<file path="config.mk">
export PLATFORM = ihp-sg13g2
export DESIGN_NAME = sys_cntr_tx
export DESIGN_NICKNAME = d
export VERILOG_FILES = /design/src/rtl/sys_cntr_pkg.sv /design/src/rtl/tx_hold_slot.sv /design/src/rtl/sys_cntr_tx.sv
export SDC_FILE = /design/constraint.sdc
export NUM_CORES = 1
export LEC_CHECK = 0
export ABC_AREA = 1
export ABC_CLOCK_PERIOD_IN_PS = 980
export BUFFER_PORTS_ARGS = -buffer_cell sg13g2_buf_1
export CAP_MARGIN = 30
export CORE_MARGIN = 20
export CORE_UTILIZATION = 53
export DETAILED_ROUTE_END_ITERATION = 10
export PLACE_DENSITY = 0.81
export SYNTH_ARGS = -nofsm -noshare
export SYNTH_HDL_FRONTEND = slang
export SYNTH_SLANG_ARGS = --single-unit
</file>
<file path="constraint.sdc">
create_clock -name CLK -period 0.98 [get_ports CLK]
set_input_delay 0.098 -clock CLK [delete_from_list [all_inputs] [get_ports CLK]]
set_output_delay 0.098 -clock CLK [all_outputs]
set_load 0.02 [all_outputs]
</file>
<file path="src/rtl/sys_cntr_pkg.sv">
// Shared types and constants for the transmit-side system controller.
package sys_cntr_pkg;

  typedef enum logic [1:0] {
    IDLE    = 2'b00,
    RD_SEND = 2'b01,
    ALU_LO  = 2'b10,
    ALU_HI  = 2'b11
  } tx_state_t;

  localparam int WIDTH_DEF = 8;

  // ALU results leave low byte first.
  localparam bit LOW_BYTE_FIRST = 1'b1;

endpackage

</file>
<file path="src/rtl/tx_hold_slot.sv">
// One-deep holding buffer with a pending flag.
// A strobe that finds the slot busy and not freeing is dropped and flagged.
module tx_hold_slot #(
  parameter int width = 8
) (
  input  logic             CLK,
  input  logic             Reset,
  input  logic             load,
  input  logic [width-1:0] load_data,
  input  logic             free,
  output logic [width-1:0] slot_data,
  output logic             pend,
  output logic             overflow
);

  logic can_load;

  // A slot emptied by acceptance at this edge may refill at the same edge.
  assign can_load = !pend || free;

  always_ff @(posedge CLK or negedge Reset) begin
    if (!Reset) begin
      slot_data <= '0;
      pend      <= 1'b0;
      overflow  <= 1'b0;
    end else begin
      overflow <= load && !can_load;
      if (load && can_load) begin
        slot_data <= load_data;
        pend      <= 1'b1;
      end else if (free) begin
        pend <= 1'b0;
      end
    end
  end

endmodule

</file>
<file path="src/rtl/sys_cntr_tx.sv">
// Transmit-side controller: buffers register-read and ALU responses and
// serialises them as bytes into the TX FIFO (read response has priority).
module sys_cntr_tx
  import sys_cntr_pkg::*;
#(
  parameter int width     = WIDTH_DEF,
  parameter int alu_width = 2 * width
) (
  input  logic                 CLK,
  input  logic                 Reset,
  input  logic [width-1:0]     RdData,
  input  logic                 RdData_Valid,
  input  logic [alu_width-1:0] ALU_OUT,
  input  logic                 ALU_OUT_Valid,
  input  logic                 FIFO_Full,
  output logic [width-1:0]     FIFO_WrData,
  output logic                 FIFO_WrEN,
  output logic                 Busy,
  output logic                 Overflow,
  output tx_state_t            state_dbg
);

  tx_state_t            state, state_nxt;
  logic [width-1:0]     rd_buf;
  logic [alu_width-1:0] alu_buf;
  logic                 rd_pend, alu_pend;
  logic                 rd_ovf, alu_ovf;
  logic                 rd_free, alu_free;
  logic [width-1:0]     alu_first, alu_second;

  assign alu_first  = LOW_BYTE_FIRST ? alu_buf[width-1:0] : alu_buf[alu_width-1:width];
  assign alu_second = LOW_BYTE_FIRST ? alu_buf[alu_width-1:width] : alu_buf[width-1:0];

  // A slot frees only when its final byte is accepted by the FIFO.
  assign rd_free  = (state == RD_SEND) && FIFO_WrEN;
  assign alu_free = (state == ALU_HI)  && FIFO_WrEN;

  tx_hold_slot #(.width(width)) u_rd_slot (
    .CLK       (CLK),
    .Reset     (Reset),
    .load      (RdData_Valid),
    .load_data (RdData),
    .free      (rd_free),
    .slot_data (rd_buf),
    .pend      (rd_pend),
    .overflow  (rd_ovf)
  );

  tx_hold_slot #(.width(alu_width)) u_alu_slot (
    .CLK       (CLK),
    .Reset     (Reset),
    .load      (ALU_OUT_Valid),
    .load_data (ALU_OUT),
    .free      (alu_free),
    .slot_data (alu_buf),
    .pend      (alu_pend),
    .overflow  (alu_ovf)
  );

  always_ff @(posedge CLK or negedge Reset) begin
    if (!Reset) state <= IDLE;
    else        state <= state_nxt;
  end

  // Write strobe depends on state and FIFO_Full only; a stall holds state and data.
  always_comb begin
    state_nxt   = state;
    FIFO_WrEN   = 1'b0;
    FIFO_WrData = '0;
    case (state)
      IDLE: begin
        if (rd_pend)       state_nxt = RD_SEND;
        else if (alu_pend) state_nxt = ALU_LO;
      end
      RD_SEND: begin
        FIFO_WrEN   = !FIFO_Full;
        FIFO_WrData = rd_buf;
        if (!FIFO_Full) state_nxt = IDLE;
      end
      ALU_LO: begin
        FIFO_WrEN   = !FIFO_Full;
        FIFO_WrData = alu_first;
        if (!FIFO_Full) state_nxt = ALU_HI;
      end
      ALU_HI: begin
        FIFO_WrEN   = !FIFO_Full;
        FIFO_WrData = alu_second;
        if (!FIFO_Full) state_nxt = IDLE;
      end
    endcase
  end

  assign Busy      = rd_pend || alu_pend || (state != IDLE);
  assign Overflow  = rd_ovf || alu_ovf;
  assign state_dbg = state;

endmodule

</file>
==> results of run 1 <==
-- cells in the mapped netlist --
| master | n | area share |
|---|---|---|
| sg13g2_nand2_1 | 61 | 0.17 |
| sg13g2_nand3_1 | 35 | 0.12 |
| sg13g2_dfrbpq_1 | 30 | 0.55 |
| sg13g2_nand2_2 | 22 | 0.089 |
| sg13g2_nor2_1 | 6 | 0.016 |
| sg13g2_inv_1 | 4 | 0.0081 |
| sg13g2_buf_1 | 3 | 0.0081 |
| sg13g2_buf_2 | 2 | 0.0068 |
| sg13g2_buf_8 | 2 | 0.018 |
| sg13g2_nor2b_1 | 2 | 0.0068 |
| sg13g2_a21oi_1 | 1 | 0.0034 |
| sg13g2_a22oi_1 | 1 | 0.0040 |
| sg13g2_inv_4 | 1 | 0.0041 |
| sg13g2_or2_1 | 1 | 0.0034 |
-- timing repair --
action | 4_1_cts | 5_1_grt
resized for setup | 19 | 9
setup buffers | 4 | 3
hold buffers | 0 | 0
pin swaps | 1 | 5
endpoints found under the hold margin | 0 | 0
endpoints found under the setup margin | 10 | 10
-- power by group through the flow --
| stage | combinational, uW | clock [uW] | sequential (uW) |
|---|---|---|---|
| 3_3_place_gp | 1280 | 0 | 2610 |
| 3_5_place_dp | 1330 | 0 | 2620 |
| 6_report | 1600 | 628 | 2630 |
| 5_1_grt | 1760 | 687 | 2660 |
| 2_1_floorplan | 932 | 0 | 2580 |
| 4_1_cts | 1490 | 638 | 2610 |
-- metrics by stage --
step                      hold WS, ns  utilization  setup slack, ns  TNS, ns  cells
after floorplan                 0.195            -           0.0570        0    171
after detailed placement        0.273        0.628           0.0411        0    221
after global routing           0.0390        0.686          -0.0789   -0.708    239
final                          0.0522        0.686          -0.0180  -0.0616    239
after global placement          0.271        0.628            0.101        0    221
after CTS                      0.0454        0.675          -0.0259  -0.0448    236
-- registers in the layout, indices dropped and copies added, names as in the netlist --
register	cells
u_alu_slot.overflow	1
u_alu_slot.slot_data	16
u_rd_slot.slot_data	8
state_dbg	2
u_alu_slot.pend	1
u_rd_slot.overflow	1
u_rd_slot.pend	1
-- worst max path at each step --
stage	end	slack [ns]	cells past startpoint
finish	FIFO_WrData[3]	-0.02	6
floorplan	u_alu_slot.slot_data[10]	0.06	7
detailed placement	FIFO_WrData[2]	0.04	6
global route	FIFO_WrData[3]	-0.08	6
global placement	FIFO_WrData[7]	0.10	6
CTS	FIFO_WrData[2]	-0.03	6
-- worst max-delay path: cells and delay by family (launching register included) --
family,cells,cell delay (ns)
buffers and inverters,3,0.30
and+or+nand+nor,3,0.17
DFF,1,0.21
-- cell usage in the layout (no fill, tap or decap) --
cell type         n
sg13g2_a22oi_1    1
sg13g2_inv_4      1
sg13g2_nor2b_1    1
sg13g2_inv_1      5
sg13g2_nand3_1   35
sg13g2_buf_1     46
sg13g2_nor2b_2    1
sg13g2_buf_4      9
sg13g2_nand2_1   57
sg13g2_buf_8      2
sg13g2_dfrbpq_2   2
sg13g2_nor2_2     2
sg13g2_nor2_1     4
sg13g2_dfrbpq_1  28
sg13g2_nand2_2   26
sg13g2_buf_2     16
sg13g2_inv_2      1
sg13g2_or2_1      1
sg13g2_a21oi_1    1
-- layer usage --
metal	global-route usage	up-vias
Metal1	-	709
Metal2	0.175	634
Metal3	0.103	32
Metal4	0	0
Metal5	0	-
-- area by class of cell --
cell class                      instances  area, um^2  share of cell area
Clock buffer                            9         131              0.0397
Clock inverter                          2        10.9             0.00331
Inverter                                5        34.5              0.0105
Multi-Input combinational cell        129        1120               0.339
Sequential cell                        30        1470               0.448
Timing Repair Buffer                   64         526               0.160
-- kinds of logic after synthesis --
| kind of cell | after synthesis |
|---|---|
| AND/OR/NAND/NOR | 127 |
| flip-flops | 30 |
| buffers and inverters | 12 |
| AO/OA/AOI/OAI | 2 |
==> results.txt, run 1 <==
Across all register-to-register paths, the minimum setup slack is 0.04 ns. The switching power as a share of total power was 0.302; the number of buffers on the longest clock path was 2. The logs give 0.904 for the worst slew margin relative to its limit and 0.00268 mm^2 for the area of the mapped netlist. Compared with the post-synthesis result, the final layout area differs by 22.8%. The number of cells on the worst reg-to-reg path was 6; the cell area power density was 1480 mW/mm^2. The floorplan step set the die height to 111 um. The first detailed-routing pass took 4 iterations. The maximum level of the CTS H-tree came out at 3.

The fraction of power consumed by the clock network came out at 0.129. The total die area was 0.0123 mm^2. The tools report the beginning of the critical path as state_dbg[0]. The routed via count divided by cell count was 5.75. The CTS clock-pin slew for the worst setup and hold paths is 0.04 ns. In this run the most critical hold path is launched from RdData[6]. The initial core utilization was 0.558; the share of cell area taken by muxes after synthesis was 0. The routed length on Metal3 is 2510 um.

Signal routing reaches up to Metal4. The tap cell instance count is 0, and the gate count of the mapped netlist is 171. Clock sink count: 30. The worst setup path category was register to primary output.

Wire length of the first global-routing pass: 8860 um. After detailed routing, the Metal4 layer carries 180 um of wire. The routed design has 5830 um of wire. The final standard cell area without fillers was 0.00329 mm^2. The number of global-route vias before repair was 1358; the final weighted congestion of routability-driven global placement was 0.516. The worst register-to-register path ends at u_alu_slot.slot_data[5]. The worst hold path terminates at u_rd_slot.slot_data[6]. VDD sags by at most 17.7 mV. The tools report the final count of negative-setup-slack endpoints as 7.

After synthesis, the mean cell area works out to 15.7 um^2. The fraction of synthesized cell area in xor and xnor cells is 0. The logs give 0.0671 for the total global routing track utilization and 0 for the max-slew violation count. Cell internal power was estimated by the tool at 3390 uW. Fraction of the mapped netlist area in compound gates: 0.00743. The signal on the critical path passes through buf_2 -> nor2_2 -> buf_8 -> nand2_1 -> nand3_1 -> buf_2. After synthesis, the largest family of logic cells by area is simple AND/OR/NAND/NOR gates. The worst setup path is launched from a register.

The floorplan step defined a core boundary enclosing 0.00480 mm^2. Clock latency on the worst-skew pair, taken at its later pin, is 0.22 ns. The switching power is 1470 uW. Port buffering added 41 buffers. STA puts the critical path data arrival time at 0.90 ns.

The hold-critical path depth was 3. The total count of hold-check failures in the final report came out at 0. The number of different library cells used by synthesis comes to 14. Summed over all layers, the global routing overflow is 0. The tools report the floorplan row count as 18. The shortest clock period the worst path allows after layout works out to 0.998 ns. The run gives 0 as the number of antenna violations at the first check in global routing.

The placed instances occupy a cell area of 0.00301 mm^2. The horizontal extent of the die is 111 um. Static timing analysis puts the maximum clock frequency at 1000 MHz. The startpoint identified for the worst register-to-register timing path is state_dbg[1].

The number of vias in the routed layout is 1375, and the reported max-cap violation count is 0. The most numerous cell type found on the critical path is sg13g2_buf_2. For the worst setup path, the data required time is 0.88 ns.

The simple-gate share of the synthesized area came out at 0.399. Combinational cell fraction of total power: 0.330. The number of antenna cells inserted was 0. The slew at the pin with the worst max-slew slack was 0.240 ns; the number of flip-flops and latches in the synthesized netlist was 30.

The HPWL after detailed placement is 4310 um. Entering global routing, the biggest net connects 9 pins. The number of max-fanout violations in the final report is 0, and the starting DRC count in detailed routing is 88.

The count of yosys warnings during synthesis was 1. The flow ran to the end, but the final reports show violations. The detail route stage leaves a number of antenna-violating nets equal to 0. The register share of total power is 0.541. Along the worst path, the maximum fanout reaches 8.

Counting the fill cells in the layout gives 238. The type of the most critical hold path was input pin to register. The post-synth net total is 200, and the proportion of layout cells with a drive suffix above 1 is 0.251.

After detailed routing, the average wire length per cell comes to 24.4 um. The proportion of synthesized chip area in sequential cells is 0.548. The final reports fail on negative setup slack. Number of clock buffers inserted by TritonCTS: 9.

The run gives 0 as the detailed-route DRC error count. The worst setup path is captured at a primary output. The net count of the finished layout is 268. The tools report the cell at the root of the clock tree as sg13g2_buf_4. Setup repair after global routing could not meet its margin everywhere. The part of the cycle the worst path needs was 1.02; the leakage power was 0.114 uW. TritonCTS built the clock tree. On the worst path, the slowest cell contributes a delay of 0.21 ns.

For the worst setup slack after layout, the log shows -0.0180 ns. For this block, wires on Metal2 add up to 3140 um. Pin placement for this block handled 42 I/O pins.

On the final layout, the worst clock skew is 0.00485 ns. The worst-path cell with the longest stage delay was sg13g2_dfrbpq_2. After layout, the design draws a total of 4860 uW.
No activity file was read; power rests on OpenSTA's default activity.
==> run 2, diff against run 1 <==
ABC_AREA = not set   (was 1)
CORE_UTILIZATION = 52   (was 53)
SKIP_CTS_REPAIR_TIMING = 1   (was not set)
==> results.txt, run 2 <==
The tools report the total global routing track utilization as 0.0560 (-0.0112). The most common cell after layout, fill and taps aside was sg13g2_buf_1. The total count of hold-check failures in the final report came out at 0 (unchanged). The number of nets still failing antenna checks after routing is 0 (unchanged), and the total die area is 0.0119 mm^2 (-3.7%). Startpoint kind of the worst setup timing path: a register. sg13g2_dfrbpq_1 takes more of the synthesized area than any other cell.

The number of clock buffers inserted by TritonCTS was 9 (unchanged). The path with the worst hold slack has its endpoint at u_rd_slot.slot_data[4]. The number of antenna violations at the first check in global routing was 0 (unchanged); the CTS clock-pin slew for the worst setup and hold paths was 0.06 ns (+0.02 ns). The tools report the power after layout as 5210 uW (+7.3%). The largest fanout of any net on the critical path is 8 (unchanged). Ranked by instance count, the synthesized netlist is headed by 32 x sg13g2_mux2_1, 30 x sg13g2_dfrbpq_1, 12 x sg13g2_inv_1. The cell area power density was 1620 mW/mm^2 (+9.8%). The logs give 0.0124 ns (+0.00750 ns) for the final worst clock skew and 0.730 (+0.0442) for the final standard cell utilization of the core. Data required time of the worst path: 0.88 ns (about the same). The gate count of the mapped netlist is 109 (-36%), and the tap cell instance count is 0 (unchanged). Number of max-fanout violations in the final report: 0 (unchanged).

The endpoint identified for the worst register-to-register timing path is u_alu_slot.slot_data[10]. The most repeated cell in the gate-level netlist after synthesis was sg13g2_mux2_1. The max-slew violation count was 0 (unchanged). The library cells used most frequently in the layout, excluding fill and tap cells, are 43 x sg13g2_buf_1, 32 x sg13g2_mux2_1, 28 x sg13g2_dfrbpq_1. The worst setup slack after layout came out at -0.0963 ns (-0.0783 ns). The slew at the pin with the worst max-slew slack is 0.231 ns (-0.00903 ns), and the half-perimeter wire length after placement is 3760 um (-13%).

Final-stage net count: 203 (-24%). The shortest clock period the worst path allows after layout is 1.08 ns (+0.0783 ns), and the routed length per placed instance is 27.1 um (+11%). The beginning of the critical path is state_dbg[1]. Initial core utilization: 0.561 (+0.00330). The leakage power was 0.101 uW (-11%). The tools report the internal reg-to-reg setup slack as -0.02 ns (-0.06 ns).

The worst slew margin relative to its limit is 0.908 (+0.00360), and the detailed-router iteration count before antenna repair is 4 (unchanged). The number of cells on the worst reg-to-reg path is 5 (-1). The timing-limited maximum frequency is 929 MHz (-7.3%), and the arrival time reported for the critical path endpoint is 0.98 ns (+0.08 ns).

Hold-critical path depth: 2 (-1). For the final standard cell area without fillers, the log shows 0.00322 mm^2 (-2.2%). By startpoint and endpoint, the worst setup path is classified as register to primary output.

The wire length of the first global-routing pass is 7180 um (-19%), and the height of the die is 109 um (-1.9%). The mean cell area of the mapped netlist came out at 22.7 um^2 (+45%). For the number of vias in the routed layout, the log shows 1027 (-25%). In the synthesized netlist the dominant register cell turns out to be sg13g2_dfrbpq_1. For the number of antenna cells inserted, the log shows 0 (unchanged). Setup repair after global routing could not meet its margin everywhere.

For the count of yosys warnings during synthesis, the log shows 1 (unchanged). Fill cell instance count of the final layout: 192 (-19%). Beginning of the worst register-to-register path: state_dbg[1]. Number of ports placed on the die boundary: 42 (unchanged). Sorting the synthesized cells by area gives the leading types as sg13g2_dfrbpq_1 59%, sg13g2_mux2_1 23%, sg13g2_a22oi_1 3.5%. The routed via count divided by cell count works out to 5.74 (-0.27%). The part of the cycle the worst path needs is 1.10 (+0.0799), and the total overflow reported by the global router is 0 (unchanged). The maximum level of the CTS H-tree is 3 (unchanged). The post-synth net total was 138 (-31%); the proportion of layout cells with a drive suffix above 1 was 0.190 (-0.0611).

The logs give 0.00248 mm^2 (-7.6%) for the area of the mapped netlist and 22 (+15) for the final count of negative-setup-slack endpoints. For the placeable core region, the log shows 0.00441 mm^2 (-8.1%). The run finished, with violations left. The total negative setup slack came out at -0.646 ns (-0.584 ns). The source-to-sink clock delay at the later pin of the worst-skew pair came out at 0.23 ns (about the same). In this run the clock root is driven by a sg13g2_buf_2. The run gives 160 (-28%) as the placed instance count.

The reported max-cap violation count is 0 (unchanged), and the number of port buffers is 41 (unchanged). The startpoint identified for the worst hold timing path is RdData[4]. TritonCTS built the clock tree.

The area share of the largest cell type after synthesis came out at 0.593 (+0.0451). The worst setup path is captured at a primary output. The tools report the detailed-route DRC error count as 0 (unchanged).

The number of buffers on the longest clock path is 2 (unchanged). Type of the most critical hold path: input pin to register. The final reports fail on negative setup slack. The number of global-route vias before repair came out at 1056 (-22%). The total wire length was 4840 um (-17%); the number of flip-flops under the largest register name was 16 (unchanged).

The horizontal extent of the die works out to 109 um (-1.9%). More flip-flops sit in one register than any other, and that register is u_alu_slot.slot_data. The clock sink count was 30 (unchanged). The count of placed standard cells in the final layout, fillers left out is 179 (-25%), and the pin count of the biggest net entering global routing is 9 (unchanged). The run gives 17 (-1) as the floorplan row count. The number of flip-flops and latches in the synthesized netlist was 30 (unchanged). The run gives 97 (+10%) as the starting DRC count in detailed routing. The tools report the unique cell type count in the Yosys netlist as 18 (+4).

The proportion of synthesized chip area in sequential cells was 0.593 (+0.0451); the growth of design area from synthesis to finish was 30.0%. The logs give 0.534 (+3.4%) for the final weighted congestion of routability-driven global placement and 8.50 mV (-52%) for the maximum vdd ir drop. The cell area after placement came out at 0.00290 mm^2 (-3.9%).
[run 2: cells by family after synthesis]
kind of cell | synth area share
flops | 0.593
simple gates | 0.0498
mux | 0.234
buf+inv | 0.0542
compound gates | 0.0680
[run 2: critical path, stage by stage, from the launching register on]
cell	delay, ns
sg13g2_dfrbpq_2	0.22
sg13g2_buf_8	0.09
sg13g2_nor2b_2	0.11
sg13g2_buf_8	0.09
sg13g2_a22oi_1	0.08
sg13g2_inv_1	0.07
sg13g2_buf_8	0.09
[run 2: worst max-delay path by stage]
stage,end,slack (ns)
5_1_grt,FIFO_WrData[4],-0.14
6_report,FIFO_WrData[4],-0.1
3_5_place_dp,FIFO_WrData[6],0.05
4_1_cts,FIFO_WrData[6],-0.20
2_1_floorplan,u_alu_slot.slot_data[1],-0.04
3_3_place_gp,FIFO_WrData[6],0.05
[run 2: metrics by stage]
step / worst slack [ns] / hold slack, ns
after global routing: -0.145 / 0.0197
after CTS: -0.198 / 0.0528
after detailed placement: 0.0467 / 0.279
final: -0.0963 / 0.0498
after floorplan: -0.0433 / 0.194
after global placement: 0.0541 / 0.276
[run 2: final cells by class]
type / instances / area [um^2] / area share
clock inverter: 2 / 10.9 / 0.00338
inverter: 12 / 65.3 / 0.0203
sequential: 30 / 1470 / 0.458
clock buffer: 14 / 118 / 0.0366
multi-input combinational: 62 / 876 / 0.272
timing repair buffer: 59 / 675 / 0.210
[run 2: routing by layer]
layer / track usage / routed length [um] / vias up
Metal5: 0 / 0 / -
Metal1: - / - / 539
Metal4: 0 / 115 / 0
Metal3: 0.0776 / 1930 / 24
Metal2: 0.157 / 2790 / 464
[run 2: power by group]
part | internal, uW | switching (uW)
Clock | 243 | 290
Sequential | 2430 | 223
Combinational | 1230 | 806
==> run 3, diff against run 2 <==
ABC_AREA = 1   (was not set)
CORE_UTILIZATION = 53   (was 52)
CTS_CLUSTER_DIAMETER = 100   (was not set)
==> results.txt, run 3 (synthesis gave the netlist of run 1 again) <==
The flow ran to the end, but the final reports show violations. The final reports fail on negative setup slack. The data required time of the worst path is 0.88 ns (about the same), and the internal power of the cells is 3400 uW (-13%).

For the total overflow reported by the global router, the log shows 0 (unchanged). The maximum vdd ir drop is 9.46 mV (+11%), and the proportion of layout cells with a drive suffix above 1 is 0.258 (+0.0684). The detailed-route DRC error count was 0 (unchanged); the height of the die was 111 um (+1.9%).

The slew at the pin with the worst max-slew slack was 0.225 ns (-0.00608 ns); the final weighted congestion of routability-driven global placement was 0.516 (-3.3%). The run gives 8 (-64%) as the final count of negative-setup-slack endpoints. Starting DRC count in detailed routing: 75 (-23%). The most common cell after layout, fill and taps aside is sg13g2_nand2_1. For the placed instance count, the log shows 221 (+38%).

The tools report the worst slew margin relative to its limit as 0.910 (+0.00243). The number of nets still failing antenna checks after routing was 0 (unchanged); the placeable core region was 0.00480 mm^2 (+8.8%). The pin count of the biggest net entering global routing was 9 (unchanged); the half-perimeter wire length after placement was 4310 um (+15%). The switching power as a share of total power was 0.300 (+0.0470). The combinational cell fraction of total power is 0.328 (-0.062). The run gives 998 MHz (+7.4%) as the timing-limited maximum frequency.

Number of port buffers: 41 (unchanged). The run gives 269 (+33%) as the final-stage net count. For the number of antenna cells inserted, the log shows 0 (unchanged).

The horizontal extent of the die is 111 um (+1.9%). The detailed-router iteration count before antenna repair is 4 (unchanged). The logs give 0 (unchanged) for the total count of hold-check failures in the final report and 0.90 ns (-0.08 ns) for the arrival time reported for the critical path endpoint. The number of flip-flops under the largest register name was 16 (unchanged); the number of buffers on the longest clock path was 2 (unchanged).

Routed length per placed instance: 23.9 um (-12%). The leakage power was 0.113 uW (+11%). The element type at the critical path end was a primary output. The run gives 0 (unchanged) as the reported max-cap violation count.

The number of global-route vias before repair was 1332 (+26%); the routed via count divided by cell count was 5.72 (-0.36%). The shortest clock period the worst path allows after layout works out to 1.00 ns (-0.0743 ns). The final standard cell utilization of the core is 0.690 (-0.0400), and the largest fanout of any net on the critical path is 8 (unchanged). The final worst clock skew is 0.00416 ns (-0.00819 ns), and the fraction of power consumed by the clock network is 0.128 (+0.026). The tools report the fill cell instance count of the final layout as 236 (+23%).

In this run the worst hold path is classified as input pin to register. The largest register by flop count was u_alu_slot.slot_data. The cell area power density was 1470 mW/mm^2 (-9.4%); the max-slew violation count was 0 (unchanged). The run gives 0.558 (-0.00330) as the initial core utilization. For the number of ports placed on the die boundary, the log shows 42 (unchanged). The worst setup path category was register to primary output.

The tools report the number of max-fanout violations in the final report as 0 (unchanged). The tools report the worst setup slack after layout as -0.0221 ns (+0.0743 ns). The tools report the number of antenna violations at the first check in global routing as 0 (unchanged). For the clock sink count, the log shows 30 (unchanged).

The count of placed standard cells in the final layout, fillers left out was 240 (+34%); the part of the cycle the worst path needs was 1.02 (-0.0758). The growth of design area from synthesis to finish is 23.6%. The tools report the switching power as 1460 uW (+11%). The total wire length is 5730 um (+18%). The register share of total power is 0.544 (+0.036), and the total global routing track utilization is 0.0639 (+0.00788). In the layout the commonest cells are 55 x sg13g2_nand2_1, 48 x sg13g2_buf_1, 35 x sg13g2_nand3_1. The CTS clock-pin slew for the worst setup and hold paths came out at 0.04 ns (-0.02 ns). The root buffer cell chosen for the clock tree is sg13g2_buf_4. The maximum level of the CTS H-tree was 3 (unchanged). The tools report the floorplan row count as 18 (+1). The total die area was 0.0123 mm^2 (+3.9%). Setup repair after global routing could not meet its margin everywhere. TritonCTS built the clock tree. The number of vias in the routed layout is 1372 (+34%), and the source-to-sink clock delay at the later pin of the worst-skew pair is 0.22 ns (about the same). The tools report the wire length of the first global-routing pass as 8420 um (+17%). The startpoint kind of the worst setup timing path is a register. The number of clock buffers inserted by TritonCTS was 9 (unchanged); the tap cell instance count was 0 (unchanged).
[run 3: cell count changes in the layout (fill, tap and decap cells not counted), sizes merged, moves of 3 or more]
cell,change
a22oi,-7
inv,-7
mux2,-32
nand2,+80
nand2b,-3
nand3,+34
nor2,+3
o21ai,-5
[run 3: power by group through the flow]
stage | logic, uW | clock network, uW | registers (uW)
finish | 1590 | 624 | 2640
global route | 1750 | 686 | 2680
CTS | 1330 | 638 | 2610
global placement | 1280 | 0 | 2610
floorplan | 932 | 0 | 2580
detailed placement | 1330 | 0 | 2620
[run 3: worst max-delay path, stage by stage (launching register included)]
cell and delay (ns):
sg13g2_dfrbpq_2 0.23, sg13g2_inv_2 0.05, sg13g2_nor2_2 0.09, sg13g2_buf_8 0.11
sg13g2_nand2_1 0.05, sg13g2_nand3_1 0.06, sg13g2_buf_2 0.11
[run 3: worst paths after layout]
| check | start | end | slack (ns) | cells after the start |
|---|---|---|---|---|
| min reg2reg | u_alu_slot.slot_data[5] | u_alu_slot.slot_data[5] | 0.29 | 2 |
| max in group asynchronous | Reset | u_alu_slot.overflow | 0.47 | 2 |
| min | RdData[6] | u_rd_slot.slot_data[6] | 0.05 | 3 |
| max reg2reg | state_dbg[1] | u_alu_slot.slot_data[10] | 0.06 | 7 |
| max | state_dbg[1] | FIFO_WrData[3] | -0.02 | 6 |
| min in group asynchronous | Reset | u_alu_slot.slot_data[3] | 0.22 | 1 |
[run 3: layer usage]
layer,routed length [um],track usage,up-vias
Metal1,-,-,711
Metal2,3060,0.163,625
Metal3,2490,0.101,36
Metal4,181,0,0
Metal5,0,0,-
[run 3: cell type report]
cell class / instances / area [um^2] / share of cell area
clock inverter: 2 / 10.9 / 0.00329
clock buffer: 9 / 131 / 0.0395
timing repair buffer: 65 / 537 / 0.162
multi-input combinational: 129 / 1120 / 0.339
sequential: 30 / 1470 / 0.445
inverter: 5 / 36.3 / 0.0110
[run 3: metrics by stage]
stage               power, uW  TNS [ns]  setup slack [ns]  area, um^2  hold WS (ns)
global placement         3890         0             0.101        3010         0.271
detailed placement       3950         0            0.0411        3010         0.273
CTS                      4580     -1.59            -0.200        3160        0.0454
global route             5110    -0.707           -0.0839        3310        0.0386
floorplan                3510         0            0.0570        2680         0.195
finish                   4860   -0.0599           -0.0221        3310        0.0533
